Note: the PDK is modified. The flow below ran on IHP SG13G2 with a modified .lib file, in which the cells' delays, pin capacitances and power were randomly rescaled. The results are therefore not those of the original IHP SG13G2. The other PDK files (.lef, .gds, wire RC) are unchanged.

[src/rtl/axis_link_pkg.sv]
// Shared definitions for the host AXI Stream byte link (transmit and receive).
// Holds frame header bytes, frame-type and transmit FSM enums, and the
// command receiver's opcode nibbles so both directions use one source.
package axis_link_pkg;

  // Frame header bytes (first byte of every transmitted frame)
  localparam logic [7:0] HDR_AER  = 8'h20;
  localparam logic [7:0] HDR_READ = 8'h30;

  // Command receiver opcode nibbles
  localparam logic [3:0] OPC_WRITE = 4'b0001;
  localparam logic [3:0] OPC_READ  = 4'b0010;
  localparam logic [3:0] OPC_EVENT = 4'b0100;

  typedef enum logic {
    FT_AER,
    FT_READ
  } frame_type_e;

  typedef enum logic [1:0] {
    ST_IDLE,
    ST_HDR,
    ST_B1,
    ST_B2
  } tx_state_e;

endpackage

[src/rtl/sync_fifo.sv]
// Single-clock FIFO used as the AEROUT event buffer.
// Ports: clk, rst_n (async, active-low), push/din write side,
// pop/dout read side (dout shows the head entry), full, empty.
// DEPTH must be a power of two so pointers wrap naturally.
module sync_fifo #(
  parameter int unsigned WIDTH = 8,
  parameter int unsigned DEPTH = 4
) (
  input  logic             clk,
  input  logic             rst_n,
  input  logic             push,
  input  logic [WIDTH-1:0] din,
  input  logic             pop,
  output logic [WIDTH-1:0] dout,
  output logic             full,
  output logic             empty
);

  localparam int unsigned AW = (DEPTH > 1) ? $clog2(DEPTH) : 1;

  logic [WIDTH-1:0] mem [DEPTH];
  logic [AW-1:0]    wr_ptr;
  logic [AW-1:0]    rd_ptr;
  logic [AW:0]      count;
  logic             push_ok;
  logic             pop_ok;

  assign full    = (count == (AW+1)'(DEPTH));
  assign empty   = (count == '0);
  assign push_ok = push && !full;
  assign pop_ok  = pop && !empty;
  assign dout    = mem[rd_ptr];

  always_ff @(posedge clk) begin
    if (push_ok) mem[wr_ptr] <= din;
  end

  always_ff @(posedge clk or negedge rst_n) begin
    if (!rst_n) begin
      wr_ptr <= '0;
      rd_ptr <= '0;
      count  <= '0;
    end else begin
      if (push_ok) wr_ptr <= wr_ptr + 1'b1;
      if (pop_ok)  rd_ptr <= rd_ptr + 1'b1;
      case ({push_ok, pop_ok})
        2'b10:   count <= count + 1'b1;
        2'b01:   count <= count - 1'b1;
        default: count <= count;
      endcase
    end
  end

endmodule

[src/rtl/axis_tx.sv]
// Transmit side of the host AXI Stream byte link.
// Accepts ODIN AEROUT spike events (4-phase REQ/ACK) and 16-bit controller
// read-back words (RD_VALID/RD_READY), and frames them MSB byte first:
//   AER event : 0x20, addr          (tlast on addr)
//   read word : 0x30, data_hi, data_lo (tlast on data_lo)
// Ports: clk, rst_n (async, active-low); m_axis_* 8-bit stream master;
// AEROUT_ADDR/REQ/ACK event input; RD_DATA/RD_VALID/RD_READY read-back input.
module axis_tx
  import axis_link_pkg::*;
#(
  parameter int unsigned FIFO_DEPTH = 4,
  parameter int unsigned SYNC_REQ   = 1
) (
  input  logic        clk,
  input  logic        rst_n,
  output logic [7:0]  m_axis_tdata,
  output logic        m_axis_tvalid,
  input  logic        m_axis_tready,
  output logic        m_axis_tlast,
  input  logic [7:0]  AEROUT_ADDR,
  input  logic        AEROUT_REQ,
  output logic        AEROUT_ACK,
  input  logic [15:0] RD_DATA,
  input  logic        RD_VALID,
  output logic        RD_READY
);

  logic        req_meta;
  logic        req_sync;
  logic        req;
  logic        push;
  logic        fifo_full;
  logic        fifo_empty;
  logic [7:0]  fifo_dout;
  logic        hold_full;
  logic [15:0] hold_data;
  logic        launch_aer;
  logic        launch_read;
  tx_state_e   state;
  tx_state_e   state_nxt;
  frame_type_e ftype;
  logic [15:0] shreg;

  // REQ synchronizer
  always_ff @(posedge clk or negedge rst_n) begin
    if (!rst_n) begin
      req_meta <= 1'b0;
      req_sync <= 1'b0;
    end else begin
      req_meta <= AEROUT_REQ;
      req_sync <= req_meta;
    end
  end

  assign req  = (SYNC_REQ != 0) ? req_sync : AEROUT_REQ;
  // Holding ACK low while full stalls ODIN instead of dropping events
  assign push = !AEROUT_ACK && req && !fifo_full;

  always_ff @(posedge clk or negedge rst_n) begin
    if (!rst_n)                  AEROUT_ACK <= 1'b0;
    else if (push)               AEROUT_ACK <= 1'b1;
    else if (AEROUT_ACK && !req) AEROUT_ACK <= 1'b0;
  end

  sync_fifo #(
    .WIDTH(8),
    .DEPTH(FIFO_DEPTH)
  ) u_fifo (
    .clk  (clk),
    .rst_n(rst_n),
    .push (push),
    .din  (AEROUT_ADDR),
    .pop  (launch_aer),
    .dout (fifo_dout),
    .full (fifo_full),
    .empty(fifo_empty)
  );

  // Read-back holding register; a read launch only happens while full,
  // so capture and launch never collide on the same entry.
  assign RD_READY = !hold_full;

  always_ff @(posedge clk or negedge rst_n) begin
    if (!rst_n) begin
      hold_full <= 1'b0;
      hold_data <= '0;
    end else if (RD_VALID && !hold_full) begin
      hold_full <= 1'b1;
      hold_data <= RD_DATA;
    end else if (launch_read) begin
      hold_full <= 1'b0;
    end
  end

  // AER payload is loaded into the upper byte so B1 always sends shreg[15:8]
  always_ff @(posedge clk or negedge rst_n) begin
    if (!rst_n) begin
      state <= ST_IDLE;
      ftype <= FT_AER;
      shreg <= '0;
    end else begin
      state <= state_nxt;
      if (launch_read) begin
        ftype <= FT_READ;
        shreg <= hold_data;
      end else if (launch_aer) begin
        ftype <= FT_AER;
        shreg <= {fifo_dout, 8'h00};
      end
    end
  end

  always_comb begin
    state_nxt     = state;
    launch_aer    = 1'b0;
    launch_read   = 1'b0;
    m_axis_tvalid = 1'b0;
    m_axis_tdata  = '0;
    m_axis_tlast  = 1'b0;
    case (state)
      ST_IDLE: begin
        if (hold_full) begin
          launch_read = 1'b1;
          state_nxt   = ST_HDR;
        end else if (!fifo_empty) begin
          launch_aer = 1'b1;
          state_nxt  = ST_HDR;
        end
      end
      ST_HDR: begin
        m_axis_tvalid = 1'b1;
        m_axis_tdata  = (ftype == FT_READ) ? HDR_READ : HDR_AER;
        if (m_axis_tready) state_nxt = ST_B1;
      end
      ST_B1: begin
        m_axis_tvalid = 1'b1;
        m_axis_tdata  = shreg[15:8];
        m_axis_tlast  = (ftype == FT_AER);
        if (m_axis_tready) state_nxt = (ftype == FT_AER) ? ST_IDLE : ST_B2;
      end
      ST_B2: begin
        m_axis_tvalid = 1'b1;
        m_axis_tdata  = shreg[7:0];
        m_axis_tlast  = 1'b1;
        if (m_axis_tready) state_nxt = ST_IDLE;
      end
      default: state_nxt = ST_IDLE;
    endcase
  end

endmodule

[config.mk]
export PLATFORM = ihp-sg13g2
export DESIGN_NAME = axis_tx
export DESIGN_NICKNAME = d
export VERILOG_FILES = /design/src/rtl/axis_link_pkg.sv /design/src/rtl/sync_fifo.sv /design/src/rtl/axis_tx.sv
export SDC_FILE = /design/constraint.sdc
export NUM_CORES = 1
export LEC_CHECK = 0
export ABC_CLOCK_PERIOD_IN_PS = 1500
export BUFFER_PORTS_ARGS = -buffer_cell sg13g2_buf_2
export CAP_MARGIN = 20
export CELL_PAD_IN_SITES_DETAIL_PLACEMENT = 1
export CELL_PAD_IN_SITES_GLOBAL_PLACEMENT = 2
export CORE_MARGIN = 18
export CORE_UTILIZATION = 42
export CTS_CLUSTER_SIZE = 8
export DETAILED_ROUTE_END_ITERATION = 7
export LIB_FILES = /design/modified/sg13g2_stdcell_typ_1p20V_25C.lib
export PLACE_DENSITY_LB_ADDON = 0.08
export SYNTH_ARGS = -nofsm -noshare
export SYNTH_HDL_FRONTEND = slang
export SYNTH_SLANG_ARGS = --single-unit
[constraint.sdc]
create_clock -name clk -period 1.5 [get_ports clk]
set_input_delay 0.15 -clock clk [delete_from_list [all_inputs] [get_ports clk]]
set_output_delay 0.15 -clock clk [all_outputs]
set_load 0.02 [all_outputs]
[ihp-sg13g2_excerpts/config.mk]
# From ihp-sg13g2/config.mk (excerpt)
# A value set with ?= is a default, which the design's own settings replace.
export DONT_USE_CELLS += \
sg13g2_lgcp_1 \
sg13g2_sighold \
sg13g2_slgcp_1 \
sg13g2_dfrbp_2
export IO_PLACER_V ?= Metal2
export IO_PLACER_H ?= Metal3
export CORE_MARGIN ?= 17.5
export PLACE_DENSITY ?= 0.65
export MIN_ROUTING_LAYER    ?= Metal2
export MAX_ROUTING_LAYER    ?= Metal5
[ihp-sg13g2_excerpts/tech.lef]
# From ihp-sg13g2/lef/sg13g2_tech.lef (excerpt)
LAYER Metal2
  TYPE ROUTING ;
  DIRECTION VERTICAL ;
  PITCH 0.48 ;
  WIDTH 0.20 ;
END Metal2
LAYER Metal3
  TYPE ROUTING ;
  DIRECTION HORIZONTAL ;
  PITCH 0.42 ;
  WIDTH 0.20 ;
END Metal3
LAYER Metal4
  TYPE ROUTING ;
  DIRECTION VERTICAL ;
  PITCH 0.48 ;
  WIDTH 0.20 ;
END Metal4
LAYER Metal5
  TYPE ROUTING ;
  DIRECTION HORIZONTAL ;
  PITCH 0.42 ;
  WIDTH 0.20 ;
END Metal5
# From ihp-sg13g2/lef/sg13g2_stdcell.lef (excerpt)
SITE CoreSite
  CLASS CORE ;
  SIZE 0.48 BY 3.78 ;
END CoreSite
[ihp-sg13g2_excerpts/setRC.tcl]
# From ihp-sg13g2/setRC.tcl (excerpt)
# Resistance in kohm and capacitance in pF, per um of wire. Final timing uses extracted values instead.
set_layer_rc -layer Metal2 -resistance 2.53519E-03 -capacitance 1.69121E-04
set_layer_rc -layer Metal3 -resistance 1.54329E-03 -capacitance 1.82832E-04
set_layer_rc -layer Metal4 -resistance 6.31424E-04 -capacitance 1.66454E-04
set_layer_rc -layer Metal5 -resistance 6.84051E-04 -capacitance 8.57431E-05
set_wire_rc -signal -resistance 2.07259E-03 -capacitance 1.73072E-04
set_wire_rc -clock -resistance 2.48603E-03 -capacitance 1.44812E-04
[ihp-sg13g2_excerpts/modified/cells.lib]
/* modified .lib: these are not the original PDK's values */
/* An excerpt, not the whole library; the values are the modified ones that the flow read. It holds,
   for a selection of cell families, the type with the most total area after synthesis of the first
   run. It also covers part of the worst setup path after synthesis of the first run. Some of that
   path's arcs have their delay table, with only the index points near the path's slews and loads.
   Of an arc's conditions, only those that set its delay on the path are kept. The other tables are
   samples, cut to their first index points. Everything else is left out. */
/* /design/modified/sg13g2_stdcell_typ_1p20V_25C.lib (modified) */
library (sg13g2_stdcell_typ_1p20V_25C) {
  delay_model : table_lookup;
  capacitive_load_unit (1,pf);
  leakage_power_unit : "1pW";
  time_unit : "1ns";
  voltage_unit : "1V";
  nom_voltage : 1.2;
  power_lut_template (POWER_7x7ds1) {
    variable_1 : input_transition_time;
    variable_2 : total_output_net_capacitance;
  }
  lu_table_template (TIMING_DELAY_7x7ds1) {
    variable_1 : input_net_transition;
    variable_2 : total_output_net_capacitance;
  }
  power_lut_template (passive_POWER_7x1ds1) {
    variable_1 : input_transition_time;
  }
  cell (sg13g2_a21oi_2) {
    area : 14.5152;
    pin (Y) {
      direction : "output";
      function : "!((A1*A2)+B1)";
      timing () {
        related_pin : "B1";
        timing_sense : negative_unate;
        timing_type : combinational;
        when : "(A1 * !A2)";
        cell_rise (TIMING_DELAY_7x7ds1) {
          index_1 ("0.0186, 0.0966, 0.174");
          index_2 ("0.001, 0.0468");
          values ( \
            "0.0397972, 0.175426", \
            "0.0653938, 0.21031", \
            "0.0803572, 0.243872" \
          );
        }
      }
    }
    pin (A1) {
      direction : "input";
      capacitance : 0.00761508;
      rise_capacitance : 0.00754312;
      fall_capacitance : 0.00768703;
    }
    pin (A2) {
      direction : "input";
      capacitance : 0.00796517;
      rise_capacitance : 0.00808448;
      fall_capacitance : 0.00784585;
    }
    pin (B1) {
      direction : "input";
      capacitance : 0.00738854;
      rise_capacitance : 0.00757396;
      fall_capacitance : 0.00720311;
    }
  }
  cell (sg13g2_a22oi_1) {
    area : 10.8486;
    cell_leakage_power : 87.485;
    pin (Y) {
      direction : "output";
      function : "!((A1*A2)+(B1*B2))";
    }
    pin (A1) {
      direction : "input";
      capacitance : 0.00406573;
      rise_capacitance : 0.00403555;
      fall_capacitance : 0.00409591;
    }
    pin (A2) {
      direction : "input";
      capacitance : 0.00405535;
      rise_capacitance : 0.00412265;
      fall_capacitance : 0.00398807;
    }
    pin (B1) {
      direction : "input";
      capacitance : 0.00397961;
      rise_capacitance : 0.00415932;
      fall_capacitance : 0.00379992;
    }
    pin (B2) {
      direction : "input";
      capacitance : 0.00395016;
      rise_capacitance : 0.00403321;
      fall_capacitance : 0.00386712;
    }
  }
  cell (sg13g2_and3_1) {
    area : 12.7008;
    cell_leakage_power : 131.996;
    pin (X) {
      direction : "output";
      function : "(A*B*C)";
      timing () {
        related_pin : "C";
        timing_sense : positive_unate;
        timing_type : combinational;
        cell_rise (TIMING_DELAY_7x7ds1) {
          index_1 ("0.0966, 0.174, 0.3294");
          index_2 ("0.001, 0.0234");
          values ( \
            "0.13068, 0.205931", \
            "0.151251, 0.227946", \
            "0.182635, 0.262288" \
          );
        }
      }
    }
    pin (A) {
      direction : "input";
      capacitance : 0.00268786;
      rise_capacitance : 0.00268032;
      fall_capacitance : 0.0026954;
    }
    pin (B) {
      direction : "input";
      capacitance : 0.00266527;
      rise_capacitance : 0.00270992;
      fall_capacitance : 0.00262063;
    }
    pin (C) {
      direction : "input";
      capacitance : 0.00267383;
      rise_capacitance : 0.00273121;
      fall_capacitance : 0.00261645;
    }
  }
  cell (sg13g2_buf_4) {
    area : 14.5152;
    cell_leakage_power : 188.918;
    pin (X) {
      direction : "output";
      function : "A";
      timing () {
        related_pin : "A";
        timing_sense : positive_unate;
        timing_type : combinational;
        cell_rise (TIMING_DELAY_7x7ds1) {
          index_1 ("0.0186, 0.0966, 0.174");
          index_2 ("0.001, 0.0936");
          values ( \
            "0.07228, 0.149401", \
            "0.114813, 0.193141", \
            "0.14491, 0.225761" \
          );
        }
      }
    }
    pin (A) {
      direction : "input";
      capacitance : 0.00370215;
      rise_capacitance : 0.0038592;
      fall_capacitance : 0.00354511;
    }
  }
  cell (sg13g2_dfrbpq_1) {
    area : 48.9888;
    cell_leakage_power : 372.677;
    pin (Q) {
      direction : "output";
      function : "IQ";
      timing () {
        related_pin : "CLK";
        timing_sense : non_unate;
        timing_type : rising_edge;
        cell_fall (TIMING_DELAY_7x7ds1) {
          index_1 ("0.0186, 0.0966");
          index_2 ("0.0234, 0.039");
          values ( \
            "0.322042, 0.375346", \
            "0.380154, 0.433669" \
          );
        }
      }
    }
    pin (CLK) {
      direction : "input";
      capacitance : 0.0026312;
      rise_capacitance : 0.00282088;
      fall_capacitance : 0.00240989;
      internal_power () {
        rise_power (passive_POWER_7x1ds1) {
          index_1 ("0.0186, 0.0966");
          values ( \
            "0.0079537, 0.00767556" \
          );
        }
      }
    }
    pin (D) {
      direction : "input";
      capacitance : 0.00134864;
      rise_capacitance : 0.00133905;
      fall_capacitance : 0.00135823;
    }
    pin (RESET_B) {
      direction : "input";
      capacitance : 0.00483233;
      rise_capacitance : 0.00484176;
      fall_capacitance : 0.00482446;
    }
    ff (IQ,IQN) {
      clear : "RESET_B'";
      clocked_on : "CLK";
      next_state : "D";
    }
  }
  cell (sg13g2_inv_1) {
    area : 5.4432;
    cell_leakage_power : 32.7617;
    pin (Y) {
      direction : "output";
      function : "!(A)";
      timing () {
        related_pin : "A";
        timing_sense : negative_unate;
        timing_type : combinational;
        cell_rise (TIMING_DELAY_7x7ds1) {
          index_1 ("0.0186, 0.0966");
          index_2 ("0.001, 0.0234");
          values ( \
            "0.0296132, 0.122252", \
            "0.0573601, 0.183426" \
          );
        }
      }
    }
    pin (A) {
      direction : "input";
      capacitance : 0.00346961;
      rise_capacitance : 0.00353223;
      fall_capacitance : 0.00340701;
    }
  }
  cell (sg13g2_mux2_1) {
    area : 18.144;
    cell_leakage_power : 108.389;
    pin (X) {
      direction : "output";
      function : "(!S*A0)+(S*A1)";
      timing () {
        related_pin : "S";
        timing_sense : negative_unate;
        timing_type : combinational;
        when : "(A0 * !A1)";
        cell_fall (TIMING_DELAY_7x7ds1) {
          index_1 ("0.0186, 0.0966");
          index_2 ("0.001, 0.0234");
          values ( \
            "0.192664, 0.284511", \
            "0.239069, 0.330816" \
          );
        }
      }
      internal_power () {
        related_pin : "S";
        rise_power (POWER_7x7ds1) {
          index_1 ("0.0186, 0.0966, 0.174");
          index_2 ("0.001, 0.0234, 0.039");
          values ( \
            "0.00835063, 0.00870078, 0.00872608", \
            "0.0082666, 0.00859899, 0.00865272", \
            "0.00823789, 0.00850515, 0.00856182" \
          );
        }
      }
    }
    pin (A0) {
      direction : "input";
      capacitance : 0.00272494;
      rise_capacitance : 0.00276655;
      fall_capacitance : 0.00268332;
    }
    pin (A1) {
      direction : "input";
      capacitance : 0.00282692;
      rise_capacitance : 0.00286836;
      fall_capacitance : 0.00278547;
    }
    pin (S) {
      direction : "input";
      capacitance : 0.0049493;
      rise_capacitance : 0.00499466;
      fall_capacitance : 0.00490395;
    }
  }
  cell (sg13g2_nand2_1) {
    area : 7.2576;
    cell_leakage_power : 56.8719;
    pin (Y) {
      direction : "output";
      function : "!(A*B)";
      internal_power () {
        related_pin : "B";
        rise_power (POWER_7x7ds1) {
          index_1 ("0.0186, 0.0966");
          index_2 ("0.001, 0.0234, 0.039");
          values ( \
            "0.00138107, 0.00148553, 0.00146805", \
            "0.00127306, 0.00138915, 0.00139283" \
          );
        }
      }
    }
    pin (A) {
      direction : "input";
      capacitance : 0.00372285;
      rise_capacitance : 0.00377666;
      fall_capacitance : 0.00366904;
    }
    pin (B) {
      direction : "input";
      capacitance : 0.00384177;
      rise_capacitance : 0.00399388;
      fall_capacitance : 0.00368966;
    }
  }
  cell (sg13g2_nand2b_2) {
    area : 14.5152;
    pin (Y) {
      direction : "output";
      function : "!(!A_N*B)";
      timing () {
        related_pin : "A_N";
        timing_sense : positive_unate;
        timing_type : combinational;
        cell_fall (TIMING_DELAY_7x7ds1) {
          index_1 ("0.0966, 0.174");
          index_2 ("0.001, 0.0468");
          values ( \
            "0.163999, 0.303686", \
            "0.199042, 0.340448" \
          );
        }
      }
    }
    pin (A_N) {
      direction : "input";
      capacitance : 0.00283759;
      rise_capacitance : 0.0028794;
      fall_capacitance : 0.00279579;
    }
    pin (B) {
      direction : "input";
      capacitance : 0.0072442;
      rise_capacitance : 0.00736381;
      fall_capacitance : 0.00712459;
    }
  }
  cell (sg13g2_nor2_1) {
    area : 7.2576;
    cell_leakage_power : 53.071;
    pin (Y) {
      direction : "output";
      function : "!(A+B)";
      timing () {
        related_pin : "A";
        timing_sense : negative_unate;
        timing_type : combinational;
        cell_rise (TIMING_DELAY_7x7ds1) {
          index_1 ("0.0186, 0.0966");
          index_2 ("0.001, 0.0234, 0.039");
          values ( \
            "0.0444648, 0.183292, 0.278458", \
            "0.0695472, 0.216282, 0.311768" \
          );
        }
      }
    }
    pin (A) {
      direction : "input";
      capacitance : 0.00334475;
      rise_capacitance : 0.0033134;
      fall_capacitance : 0.0033761;
    }
    pin (B) {
      direction : "input";
      capacitance : 0.00321097;
      rise_capacitance : 0.00329205;
      fall_capacitance : 0.00312987;
    }
  }
  cell (sg13g2_o21ai_1) {
    area : 9.072;
    cell_leakage_power : 101.312;
    pin (Y) {
      direction : "output";
      function : "!((A1+A2)*B1)";
      timing () {
        related_pin : "A1";
        timing_sense : negative_unate;
        timing_type : combinational;
        cell_rise (TIMING_DELAY_7x7ds1) {
          index_1 ("0.0186, 0.0966");
          index_2 ("0.001, 0.0234");
          values ( \
            "0.0755309, 0.252699", \
            "0.107744, 0.289316" \
          );
        }
      }
    }
    pin (A1) {
      direction : "input";
      capacitance : 0.00293325;
      rise_capacitance : 0.00301384;
      fall_capacitance : 0.00285266;
    }
    pin (A2) {
      direction : "input";
      capacitance : 0.00290632;
      rise_capacitance : 0.00306896;
      fall_capacitance : 0.00274368;
    }
    pin (B1) {
      direction : "input";
      capacitance : 0.00279238;
      rise_capacitance : 0.00287067;
      fall_capacitance : 0.00271409;
    }
  }
  cell (sg13g2_or2_1) {
    area : 9.072;
    cell_leakage_power : 72.3838;
    pin (X) {
      direction : "output";
      function : "(A+B)";
      timing () {
        related_pin : "A";
        timing_sense : positive_unate;
        timing_type : combinational;
        cell_rise (TIMING_DELAY_7x7ds1) {
          index_1 ("0.0186, 0.0966, 0.174");
          index_2 ("0.001, 0.0234");
          values ( \
            "0.0738404, 0.160267", \
            "0.122525, 0.209637", \
            "0.153921, 0.242172" \
          );
        }
      }
    }
    pin (A) {
      direction : "input";
      capacitance : 0.00259219;
      rise_capacitance : 0.00258227;
      fall_capacitance : 0.0026021;
    }
    pin (B) {
      direction : "input";
      capacitance : 0.00241198;
      rise_capacitance : 0.00246641;
      fall_capacitance : 0.00235753;
    }
  }
  cell (sg13g2_tiehi) {
    area : 7.2576;
    cell_leakage_power : 35.4203;
    pin (L_HI) {
      direction : "output";
      function : "1";
    }
  }
  cell (sg13g2_xnor2_1) {
    area : 14.5152;
    cell_leakage_power : 87.6452;
    pin (Y) {
      direction : "output";
      function : "!(A^B)";
      timing () {
        related_pin : "A";
        timing_sense : non_unate;
        timing_type : combinational;
        cell_rise (TIMING_DELAY_7x7ds1) {
          index_1 ("0.0186, 0.0966");
          index_2 ("0.001, 0.0234");
          values ( \
            "0.083226, 0.285215", \
            "0.125365, 0.334432" \
          );
        }
      }
    }
    pin (A) {
      direction : "input";
      capacitance : 0.00511583;
      rise_capacitance : 0.00514603;
      fall_capacitance : 0.00508563;
    }
    pin (B) {
      direction : "input";
      capacitance : 0.00463036;
      rise_capacitance : 0.00464975;
      fall_capacitance : 0.00461098;
    }
  }
}
(results with the modified .lib)
## Yosys cells after proc, flatten, opt, wreduce, memory -nomap -nowiden

Memories as Yosys holds them, arrays and structs flattened.
Cells that the tools add are included.

- $add $sub $neg: 4
- Equal/unequal tests: 10
- Muxes and demuxes: 27
- Bitwise operators: 1
- Reduce and logical (&&, ||, !) cells: 19

Operators with widths:

| operator | count |
|---|---|
| $mux W16 | 2 |
| $pmux W8 S3 | 1 |
| $mux W1 | 14 |
| $mux W2 | 6 |
| $pmux W2 S4 | 1 |
| $reduce_bool A2 Y1 | 4 |
| $eq A2 B2 Y1 const B | 3 |
| $logic_and A1 B1 Y1 | 6 |
| $ne A2 B2 Y1 const B | 3 |
| $pmux W3 S2 | 1 |
| $logic_not A1 Y1 | 5 |
| $mux W5 | 1 |
| $add A2 B1 Y2 const B | 2 |
| $eq A2 B1 Y1 const B | 2 |
| $reduce_and A4 Y1 | 1 |
| $add A3 B1 Y3 const B | 1 |
| $eq A3 B3 Y1 const B | 1 |
| $logic_not A3 Y1 | 1 |
| $ne A3 B3 Y1 const B | 1 |
| $reduce_or A3 Y1 | 1 |
| $sub A3 B1 Y3 const B | 1 |
| $logic_not A2 Y1 | 1 |
| $pmux W1 S2 | 1 |
| $not A1 Y1 | 1 |

- Register bits: 46
- RAM bits: 32
- Input bits: 29
- Output and inout bits: 12
- Word-level logic and storage cells: 73
- Memories kept: 1

Memories:

| memory | depth | bits a word | rd ports | clocked after Yosys merged registers in | write ports | RTL line | source |
|---|---|---|---|---|---|---|---|
| u_fifo.mem | 4 | 8 | 1 | 0 | 1 | sync_fifo.sv:21 | `logic [WIDTH-1:0] mem [DEPTH];` |

## Logic depth before layout (Yosys ltp)

Gate-level depths: netlist of the first run.

- Depth after elaboration: 7
- Mapped depth: 6

## By module

A second synthesis of the first run with hierarchy kept.

- Cells, all modules: 311
- Area, all modules: 6,718.7 um2

By module, submodules not included:

| module | times used | cells an instance | area each (um2) | seq. area each (um2) |
|---|---|---|---|---|
| sync_fifo | 1 | 130 | 3,422.0 | 1,910.6 |
| axis_tx | 1 | 181 | 3,296.7 | 1,910.6 |

## Worst setup path after synthesis of the first run

Ideal clock, no wire load.

- Path type: register to register
- From: register AEROUT_ACK
- To: memory u_fifo.mem[3][0]
- Arrival time: 1.200 ns
- Slack: 0.105 ns
- Stages on the path, launching flop included: 6
- Buffers on the path: 1
- Cell sequence: dfrbpq_1 nand2b_2 a21oi_2 and3_1 buf_4 mux2_1

- Cells in the longest elaborated chain, start to end: 6

Ends and longest elaborated chain:

| item | RTL line | source |
|---|---|---|
| from (decl) | axis_tx.sv:22 | `output logic AEROUT_ACK,` |
| from (signal assigned) | axis_tx.sv:60 | `if (!rst_n) AEROUT_ACK <= 1'b0;` |
| from (signal assigned) | axis_tx.sv:61 | `else if (push) AEROUT_ACK <= 1'b1;` |
| from (signal assigned) | axis_tx.sv:62 | `else if (AEROUT_ACK && !req) AEROUT_ACK <= 1'b0;` |
| $logic_not A1 Y1 | axis_tx.sv:57 | `assign push = !AEROUT_ACK && req && !fifo_full;` |
| $logic_and A1 B1 Y1 (2 in a row) | axis_tx.sv:57 |  |
| $logic_and A1 B1 Y1 | sync_fifo.sv:30 | `assign push_ok = push && !full;` |
| $mux W1 | sync_fifo.sv:35 | `if (push_ok) mem[wr_ptr] <= din;` |
| $mux W1 (implied by the code) | sync_fifo.sv:35 |  |
| to (decl) | sync_fifo.sv:21 |  |

No other way between the ends.

## Final worst setup path of the first run

- From: register req_sync (netlist: req)
- To: memory u_fifo.mem[3][5]

- Cells in the longest elaborated chain, start to end: 5

Ends and longest elaborated chain:

| item | RTL line | source |
|---|---|---|
| from (decl) | axis_tx.sv:29 | `logic req_sync;` |
| from (signal assigned) | axis_tx.sv:51 | `req_sync <= req_meta;` |
| $logic_and A1 B1 Y1 (2 in a row) | axis_tx.sv:57 |  |
| $logic_and A1 B1 Y1 | sync_fifo.sv:30 |  |
| $mux W1 | sync_fifo.sv:35 |  |
| $mux W1 (implied by the code) | sync_fifo.sv:35 |  |

No other way between the ends.

## The excerpt's cells in the synthesized netlist of the first run

Instances and area:

| cell | count | area (um2) |
|---|---|---|
| dfrbpq_1 | 78 | 3,821.1 |
| mux2_1 | 52 | 943.5 |
| nand2_1 | 52 | 377.4 |
| o21ai_1 | 16 | 145.2 |
| a22oi_1 | 10 | 108.5 |
| buf_4 | 4 | 58.1 |
| nor2_1 | 6 | 43.5 |
| xnor2_1 | 3 | 43.5 |
| inv_1 | 6 | 32.7 |
| and3_1 | 2 | 25.4 |
| a21oi_2 | 1 | 14.5 |
| nand2b_2 | 1 | 14.5 |
| or2_1 | 1 | 9.1 |
| tiehi | 1 | 7.3 |
| other types (15) | 53 | 743.9 |
| all cells | 286 | 6,388.1 |

## Cell delays on the worst setup path before layout of the first run

Ideal clock, no wire load.

- Path type: register to register
- Launch clock arrival: 0.0000 ns

Arc by arc:

| cell | arc | edges | slew at the input (ns) | load (pF) | arc delay (ns) |
|---|---|---|---|---|---|
| dfrbpq_1 | CLK->Q | rise->fall | 0.0000 | 0.0316 | 0.3362 |
| nand2b_2 | A_N->Y | fall->fall | 0.1588 | 0.0142 | 0.2330 |
| a21oi_2 | B1->Y | fall->rise | 0.0943 | 0.0268 | 0.1461 |
| and3_1 | C->X | rise->rise | 0.1406 | 0.0039 | 0.1521 |
| buf_4 | A->X | rise->rise | 0.0384 | 0.0400 | 0.1156 |
| mux2_1 | S->X | rise->fall | 0.0578 | 0.0014 | 0.2174 |

- Arrival time: 1.2004 ns
- Required time: 1.3059 ns
- Slack: 0.1055 ns

(results with the modified .lib)
==> impl_metrics.ini, run 1 <==
[outcome]
outcome = finished with violations
failed_checks = fanout limit

[cells_and_area]
antenna_cells = 0
postLayoutCoreUtil = 0.509
fillerInstances = 926
final_common_cell = dfrbpq_1
regArea_mm2 = 0.00382
multi_input_area_mm2 = 0.00236
drive_gt1_frac = 0.208
most-common-layout-cells = 78 x dfrbpq_1, 52 x nand2_1, 52 x mux2_1
syn_to_final_growth_pct = 18.3
layout.nets = 423
postLayoutCellArea_mm2 = 0.00756

[job]
drv_cap = 0

[global_routing]
grtUsageTotal = 0.0609
antenna_found_initial = 0
grt.overflow.total = 0
grt_pass1_wl_um = 17400
grt_max_degree = 17
grt_pass1_vias = 2665

[yosys]
syn-cell-area_mm2 = 0.00639
ys_warn_count = 1
yosysUniqueCellTypes = 29
synth_top_flop_cell = dfrbpq_1
yosysSeqAreaShare = 0.598
avgSynthCellArea_um2 = 22.3
ys_top_cells_by_area = dfrbpq_1 60%, mux2_1 15%, nand2_1 5.9%
netlist.area_leader.share = 0.598
synth_seq_cells = 78
synth_top_area_cell = dfrbpq_1
synthCells = 286

[sta]
period_share = 0.937
drv_fanout = 1
setup_viol = 0
hold_viol = 0
fin_skew_ns = 0.00318
period_needed_ns = 1.41
slew_headroom = 0.897
fmax_mhz = 712
tns_ns = 0
slew_violations = 0
rsz0062_at_grt = false
worst_pin_slew_ns = 0.258

[clocking]
clock-sinks = 78
path_clk_slew_ns = 0.03
cts_root_buf = buf_4
cts_buffers = 17
clk_latency_ns = 0.34
ctsLongestPathBuffers = 2
htree_levels = 4
cts_tree = built

[setup_path]
worst_ep_arrival_time_ns = 1.55
startpoint = req
required_ns = 1.65
ff2ff_setup_slack_ns = 0.09
crit_type = reg2reg
endpoint_kind = register
r2r-start = req
worstPathMaxFanout = 8
crit_path_start_kind = register

[power]
combPwrFrac = 0.299
p_total_w = 0.00679
ir_worst_vdd_mv = 12.2
pwr-share-seq = 0.496
p_leak_nw = 290
power.internal_w = 0.00491
power_frac_clock = 0.206
power_density_mw_per_mm2 = 898
sw_frac_of_total = 0.277
p_switching_w = 0.00188

[detailed_routing]
wl_metal3_um = 5010
dr_wl_metal4_um = 13
route.detailed.drc = 0
top_layer = Metal4
vias_per_cell = 5.87
wl_metal2_um = 5710
drt_iter0_drc = 91
vias = 2314
first_pass_iters = 3
wl_per_cell_um = 27.2
ant_nets = 0
routed_wirelength_um = 10700

[die]
ioPinCount = 41
die_w_um = 159
core_area_mm2 = 0.0149
tap-cell-count = 0
dieHeight_um = 159
dieArea_mm2 = 0.0254
rows = 32
initial_utilization = 0.430

[min_path]
hold_path.class = in2reg
worstHoldStart = m_axis_tready

[placed_design]
port_buffers = 40
dpl-instance-area_mm2 = 0.00708
place_hpwl_um = 8070
place.gp.congestion = 0.466
-- power by group through the flow --
stage	registers, W	clock network (W)	logic [W]
final	0.00336	0.00140	0.00203
after global routing	0.00346	0.00150	0.00225
after CTS	0.00338	0.00143	0.00203
after detailed placement	0.00339	0	0.00200
after global placement	0.00338	0	0.00196
after floorplan	0.00326	0	0.00149
-- cell usage after synthesis (4+ instances only) --
master,instances
a21oi_1,11
a22oi_1,10
buf_1,7
buf_2,5
buf_4,4
dfrbpq_1,78
inv_1,6
mux2_1,52
mux4_1,8
nand2_1,52
nand3b_1,4
nor2_1,6
o21ai_1,16
-- worst paths after layout --
path,to,cells after the start
min in group asynchronous,shreg[12],1
setup / recovery,u_fifo.mem[3][5],4
max in group asynchronous,shreg[5],3
setup reg to reg,u_fifo.mem[3][5],4
hold reg to reg,req,0
hold / removal,state[0],2
-- cell type report --
type,count,area share
clock buffers,19,0.0542
inverters,6,0.00576
multi-input cells,184,0.312
flip-flops and latches,78,0.505
tie cells,32,0.0307
repair buffers,75,0.0922
-- repair_timing --
item	4_1_cts	5_1_grt
setup buffers	0	1
endpoints found under the setup margin	15	25
hold endpoints to repair	1	0
gates resized for setup	6	6
pin swaps	0	1
hold buffers	1	0
-- per-layer routing --
layer,up-vias,global-route usage
Metal1,1256,-
Metal2,1054,0.150
Metal3,4,0.0995
Metal4,0,0
Metal5,-,0
-- flip-flops by register name, summed over array words and instances, names as in the netlist, 2 cells and up --
signal and cells:
hold_data 16, u_fifo.mem 32, u_fifo.count 3, u_fifo.wr_ptr 2, shreg 16, u_fifo.rd_ptr 2
state 2
-- critical path, stage by stage (launching register included) --
cell and delay [ns]:
dfrbpq_1 0.34, nand2b_2 0.14, a21oi_2 0.17, and3_2 0.29, mux2_1 0.27
-- through the flow --
step | cells | hold slack (ns) | worst slack [ns]
6_report | 394 | 0.0236 | 0.0946
5_1_grt | 394 | 0.0108 | 0.000485
3_3_place_gp | 373 | 0.264 | 0.0491
3_5_place_dp | 373 | 0.263 | 0.000534
4_1_cts | 393 | 0.0136 | 0.0207
2_1_floorplan | 317 | 0.200 | 0.105
-- logic make-up (layout without fill, tap and decap cells) --
| kind of cell | count (synthesis) | after routing | synth area share |
|---|---|---|---|
| buf+inv | 23 | 100 | 0.0329 |
| other cells | 1 | 32 | 0.00114 |
| flops | 78 | 78 | 0.598 |
| mux | 60 | 60 | 0.195 |
| simple gates | 81 | 81 | 0.104 |
| xor+xnor | 4 | 4 | 0.00909 |
| compound gates | 39 | 39 | 0.0596 |
Power figures use the tool's default switching activity.
==> run 2: changes to the inputs <==
RECOVER_POWER = 25   (was not set)
(results with the modified .lib)
==> run 2 against run 1 <==
Against the previous run: the flow still finishes with violations (fanout limit); total power barely moved; maximum frequency barely moved; first-iteration DRC count fell by 1.1%; clock skew did not move; register-to-register slack barely moved.
==> impl_metrics.ini, run 2 (synthesis results as in run 1) <==
[global_routing]
antenna_found_initial = 0
grt_max_degree = 17
grtUsageTotal = 0.0609
grt.overflow.total = 0
grt_pass1_vias = 2665
grt_pass1_wl_um = 17400

[die]
initial_utilization = 0.430
dieHeight_um = 159
die_w_um = 159
ioPinCount = 41
tap-cell-count = 0
dieArea_mm2 = 0.0254
core_area_mm2 = 0.0149
rows = 32

[setup_path]
crit_chain = nand2b_2 > a21oi_2 > and3_2 > mux2_1
crit_type = reg2reg
worst_ep_arrival_time_ns = 1.55
endpoint_kind = register
required_ns = 1.65
cpMaxStageDelayCell = dfrbpq_1
crit_path_start_kind = register
slowest_delay_ns = 0.34
worstPathMaxFanout = 8

[placed_design]
port_buffers = 40
place.gp.congestion = 0.466
dp_slack_ns = 0.000534
place_hpwl_um = 8070

[clocking]
cts_buffers = 17
cts_tree = built
ctsLongestPathBuffers = 2
cts_root_buf = buf_4
clock-sinks = 78
clk_latency_ns = 0.34
htree_levels = 4
path_clk_slew_ns = 0.03

[cells_and_area]
layout.nets = 423
antenna_cells = 0
final_common_cell = dfrbpq_1
most-common-layout-cells = 78 x dfrbpq_1, 52 x nand2_1, 52 x mux2_1
syn_to_final_growth_pct = 18.3
largest_register = u_fifo.mem
reg.largest.list = u_fifo.mem (32), hold_data (16), shreg (16)
drive_gt1_frac = 0.206
largest_reg_flops = 32

[job]
drv_cap = 0

[sta]
period_share = 0.937
slew_headroom = 0.897
holdWs_ns = 0.0236
fmax_mhz = 712
worst_pin_slew_ns = 0.258
period_needed_ns = 1.41
tns_ns = 0
setup_slack_ns = 0.0947
fin_skew_ns = 0.00318
hold_viol = 0
drv_fanout = 1
rsz0062_at_grt = false
setup_viol = 0
slew_violations = 0

[detailed_routing]
routed_wirelength_um = 10700
route.detailed.drc = 0
ant_nets = 0
drt_iter0_drc = 90
first_pass_iters = 3
wl_per_cell_um = 27.2
vias = 2312
vias_per_cell = 5.87

[min_path]
hold_path.class = in2reg

[power]
p_leak_nw = 290
ir_worst_vdd_mv = 12.2
power_density_mw_per_mm2 = 898

[outcome]
outcome = finished with violations
failed_checks = fanout limit
-- run 2: changes by cell type in the layout (fill, tap and decap cells not counted) --
| cell | before | now |
|---|---|---|
| buf_1 | 20 | 21 |
| buf_2 | 51 | 50 |
-- run 2: routing by layer --
metal,part of all wire,GRT usage,up-vias,wire [um]
Metal5,0,0,-,0
Metal4,0.0012,0,0,13
Metal3,0.47,0.0995,4,5000
Metal2,0.53,0.150,1052,5710
Metal1,-,-,1256,-
-- run 2: stage by stage --
step | util | total power, W | area, um^2 | cells
global route | 0.509 | 0.00722 | 7560 | 394
global placement | 0.476 | 0.00534 | 7080 | 373
finish | 0.509 | 0.00679 | 7560 | 394
CTS | 0.506 | 0.00683 | 7520 | 393
floorplan | - | 0.00476 | 6610 | 317
detailed placement | 0.476 | 0.00539 | 7080 | 373
-- run 2: critical path: cells and delay by family, from the launching register on --
family	cells	cell delay [ns]
AND/OR/NAND/NOR	2	0.43
flip-flops	1	0.34
multiplexers	1	0.27
AO/OA/AOI/OAI	1	0.17
-- run 2: final timing paths --
path | start | end | slack [ns] | depth (start not counted)
setup / recovery | req | u_fifo.mem[3][5] | 0.09 | 4
hold / removal | m_axis_tready | state[0] | 0.02 | 2
setup reg to reg | req | u_fifo.mem[3][5] | 0.09 | 4
hold reg to reg | req_meta | req | 0.32 | 0
max in group asynchronous | rst_n | shreg[5] | 0.83 | 3
min in group asynchronous | rst_n | shreg[12] | 0.24 | 1
-- run 2: area by class of cell --
class,instances,area [um^2]
Fill cell,927,7300
Sequential cell,78,3820
Multi-Input combinational cell,184,2360
Timing Repair Buffer,75,695
Clock buffer,19,410
Tie cell,32,232
Inverter,6,43.5
-- run 2: timing repair --
action,in CTS,in global routing
endpoints found under the hold margin,1,0
hold buffers,1,0
setup buffers,0,1
resized for setup,6,6
pin swaps,0,1
setup endpoints to repair,15,25
-- run 2: power by group --
part           internal (W)  switching [W]
Clock              0.000878       0.000518
Combinational       0.00104       0.000987
Sequential          0.00299       0.000372
==> run 3: changes to the inputs <==
GPL_TIMING_DRIVEN = 0   (was not set)
MAX_ROUTING_LAYER = Metal4   (was not set)
(results with the modified .lib)
==> run 3 against run 2 <==
Against the previous run: the run still ends with fanout limit unresolved; final cell count rose by 3.8%; sequential cell count did not move; register-to-register slack barely moved; die area did not move; worst setup slack got worse by 0.041 ns; cell area rose by 3.7%; critical path depth rose by 4; utilization rose by 1.9 points; global-route usage rose by 2.9 points; sequential power barely moved; clock power barely moved; hold slack improved by 0.039 ns; critical path type is now reg2out; critical endpoint is now m_axis_tdata[4]; largest cell class unchanged.
==> impl_metrics.ini, run 3 (synthesis results as in run 1) <==
[die]
die_w_um = 159
dieArea_mm2 = 0.0254
initial_utilization = 0.430
ioPinCount = 41
tap-cell-count = 0
dieHeight_um = 159
rows = 32
core_area_mm2 = 0.0149

[global_routing]
grt.overflow.total = 0
grt_pass1_wl_um = 18400
grt_max_degree = 17
grtUsageTotal = 0.0901
antenna_found_initial = 0
grt_pass1_vias = 2719

[detailed_routing]
route.detailed.drc = 0
first_pass_iters = 4
vias = 2420
wl_per_cell_um = 28.9
routed_wirelength_um = 11800
ant_nets = 0
drt_iter0_drc = 115
vias_per_cell = 5.92

[setup_path]
reg2reg_to = shreg[6]
r2r-start = state[0]
slowest_delay_ns = 0.27
cpLargestDelayFamily = buffers and inverters
cpMaxStageDelayCell = dfrbpq_1
crit_path_start_kind = register
crit_type = reg2out
worst_ep_arrival_time_ns = 1.30
endpoint_kind = output pin
crit_chain = buf_2 > buf_8 > inv_4 > buf_8 > buf_16 > nand3_1 > o21ai_1 > buf_2
worstRegToRegCells = 7
ff2ff_setup_slack_ns = 0.09
worstPathMaxFanout = 8
crit_buf_inv = 6
required_ns = 1.35

[sta]
worst_pin_slew_ns = 0.281
fin_skew_ns = 0.00480
setup_viol = 0
hold_viol = 0
slew_headroom = 0.888
period_share = 0.964
rsz0062_at_grt = true
holdWs_ns = 0.0626
drv_fanout = 1
slew_violations = 0
period_needed_ns = 1.45
fmax_mhz = 691

[cells_and_area]
syn_to_final_growth_pct = 22.7
drive_gt1_frac = 0.235
antenna_cells = 0
most-common-layout-cells = 77 x dfrbpq_1, 53 x buf_2, 52 x mux2_1
layout.nets = 438
instances_no_fill = 409
reg.largest.list = u_fifo.mem (32), hold_data (16), shreg (16)
postLayoutCellArea_mm2 = 0.00784
largest_reg_flops = 32
largest_register = u_fifo.mem
final_common_cell = dfrbpq_1

[min_path]
worstHoldStart = RD_DATA[0]
hold_depth = 2
holdPathEnd = hold_data[0]
hold_path.class = in2reg

[placed_design]
dpl-instance-area_mm2 = 0.00711
place_hpwl_um = 8590
dpl.cell_count = 376
place.gp.congestion = 0.579
port_buffers = 40

[power]
sw_frac_of_total = 0.281
power.internal_w = 0.00511
combPwrFrac = 0.328
power_frac_clock = 0.196
p_switching_w = 0.00199
power_density_mw_per_mm2 = 906
p_total_w = 0.00710
pwr-share-seq = 0.476
ir_worst_vdd_mv = 8.41
p_leak_nw = 281

[clocking]
clk_latency_ns = 0.34
path_clk_slew_ns = 0.03
cts_tree = built
cts_buffers = 17
clock-sinks = 78
ctsLongestPathBuffers = 2
cts_root_buf = buf_4
htree_levels = 4

[outcome]
failed_checks = fanout limit
outcome = finished with violations

[job]
drv_cap = 0
[run 3: cell types whose count changed in the layout (fill, tap and decap cells not counted), moves of 2 or more]
cell / before / now
buf_2: 50 / 53
nand2_1: 52 / 50
buf_8: 18 / 24
buf_1: 21 / 24
nand2_2: 1 / 3
[run 3: layout make-up]
cell class	count	area (um^2)
buffer	16	198
clock buffer	19	410
fill	917	7020
inverter	6	39.9
multi-input combinational	184	2370
sequential	78	3820
tie	32	232
timing repair buffer	74	764
[run 3: power groups by stage]
stage               combinational (W)  clock, W  sequential (W)
floorplan                     0.00149         0         0.00326
global placement              0.00193         0         0.00339
detailed placement            0.00204         0         0.00341
CTS                           0.00221   0.00143         0.00338
global route                  0.00255   0.00151         0.00346
finish                        0.00233   0.00139         0.00338
[run 3: routing by layer]
layer   GRT usage  share of wire  wire length, um
Metal5          -              0                0
Metal2      0.161           0.54             6400
Metal3      0.105           0.46             5380
Metal4          0         0.0029               34
[run 3: worst max-delay path by stage]
stage	slack, ns	endpoint	from	depth (start not counted)
2_1_floorplan	0.11	u_fifo.mem[3][0]	AEROUT_ACK	5
6_report	0.05	m_axis_tdata[4]	state[0]	8
3_3_place_gp	-0.04	shreg[0]	state[1]	5
3_5_place_dp	-0.25	shreg[4]	u_fifo.count[0]	8
4_1_cts	0.003	shreg[6]	state[0]	7
5_1_grt	-0.05	m_axis_tdata[4]	state[0]	8
[run 3: what timing repair did]
action                     4_1_cts  5_1_grt
setup endpoints to repair       67       50
hold endpoints to repair         1        1
gates resized for setup         21       14
pin swaps                        5        5
setup buffers                    8        5
hold buffers                     1        1
[run 3: stage by stage]
| stage | setup slack (ns) | setup TNS [ns] | util |
|---|---|---|---|
| finish | 0.0534 | 0 | 0.527 |
| global route | -0.0482 | -0.0689 | 0.527 |
| CTS | 0.00311 | 0 | 0.517 |
| detailed placement | -0.247 | -7.19 | 0.479 |
| global placement | -0.0448 | -0.392 | 0.469 |
| floorplan | 0.105 | 0 | - |
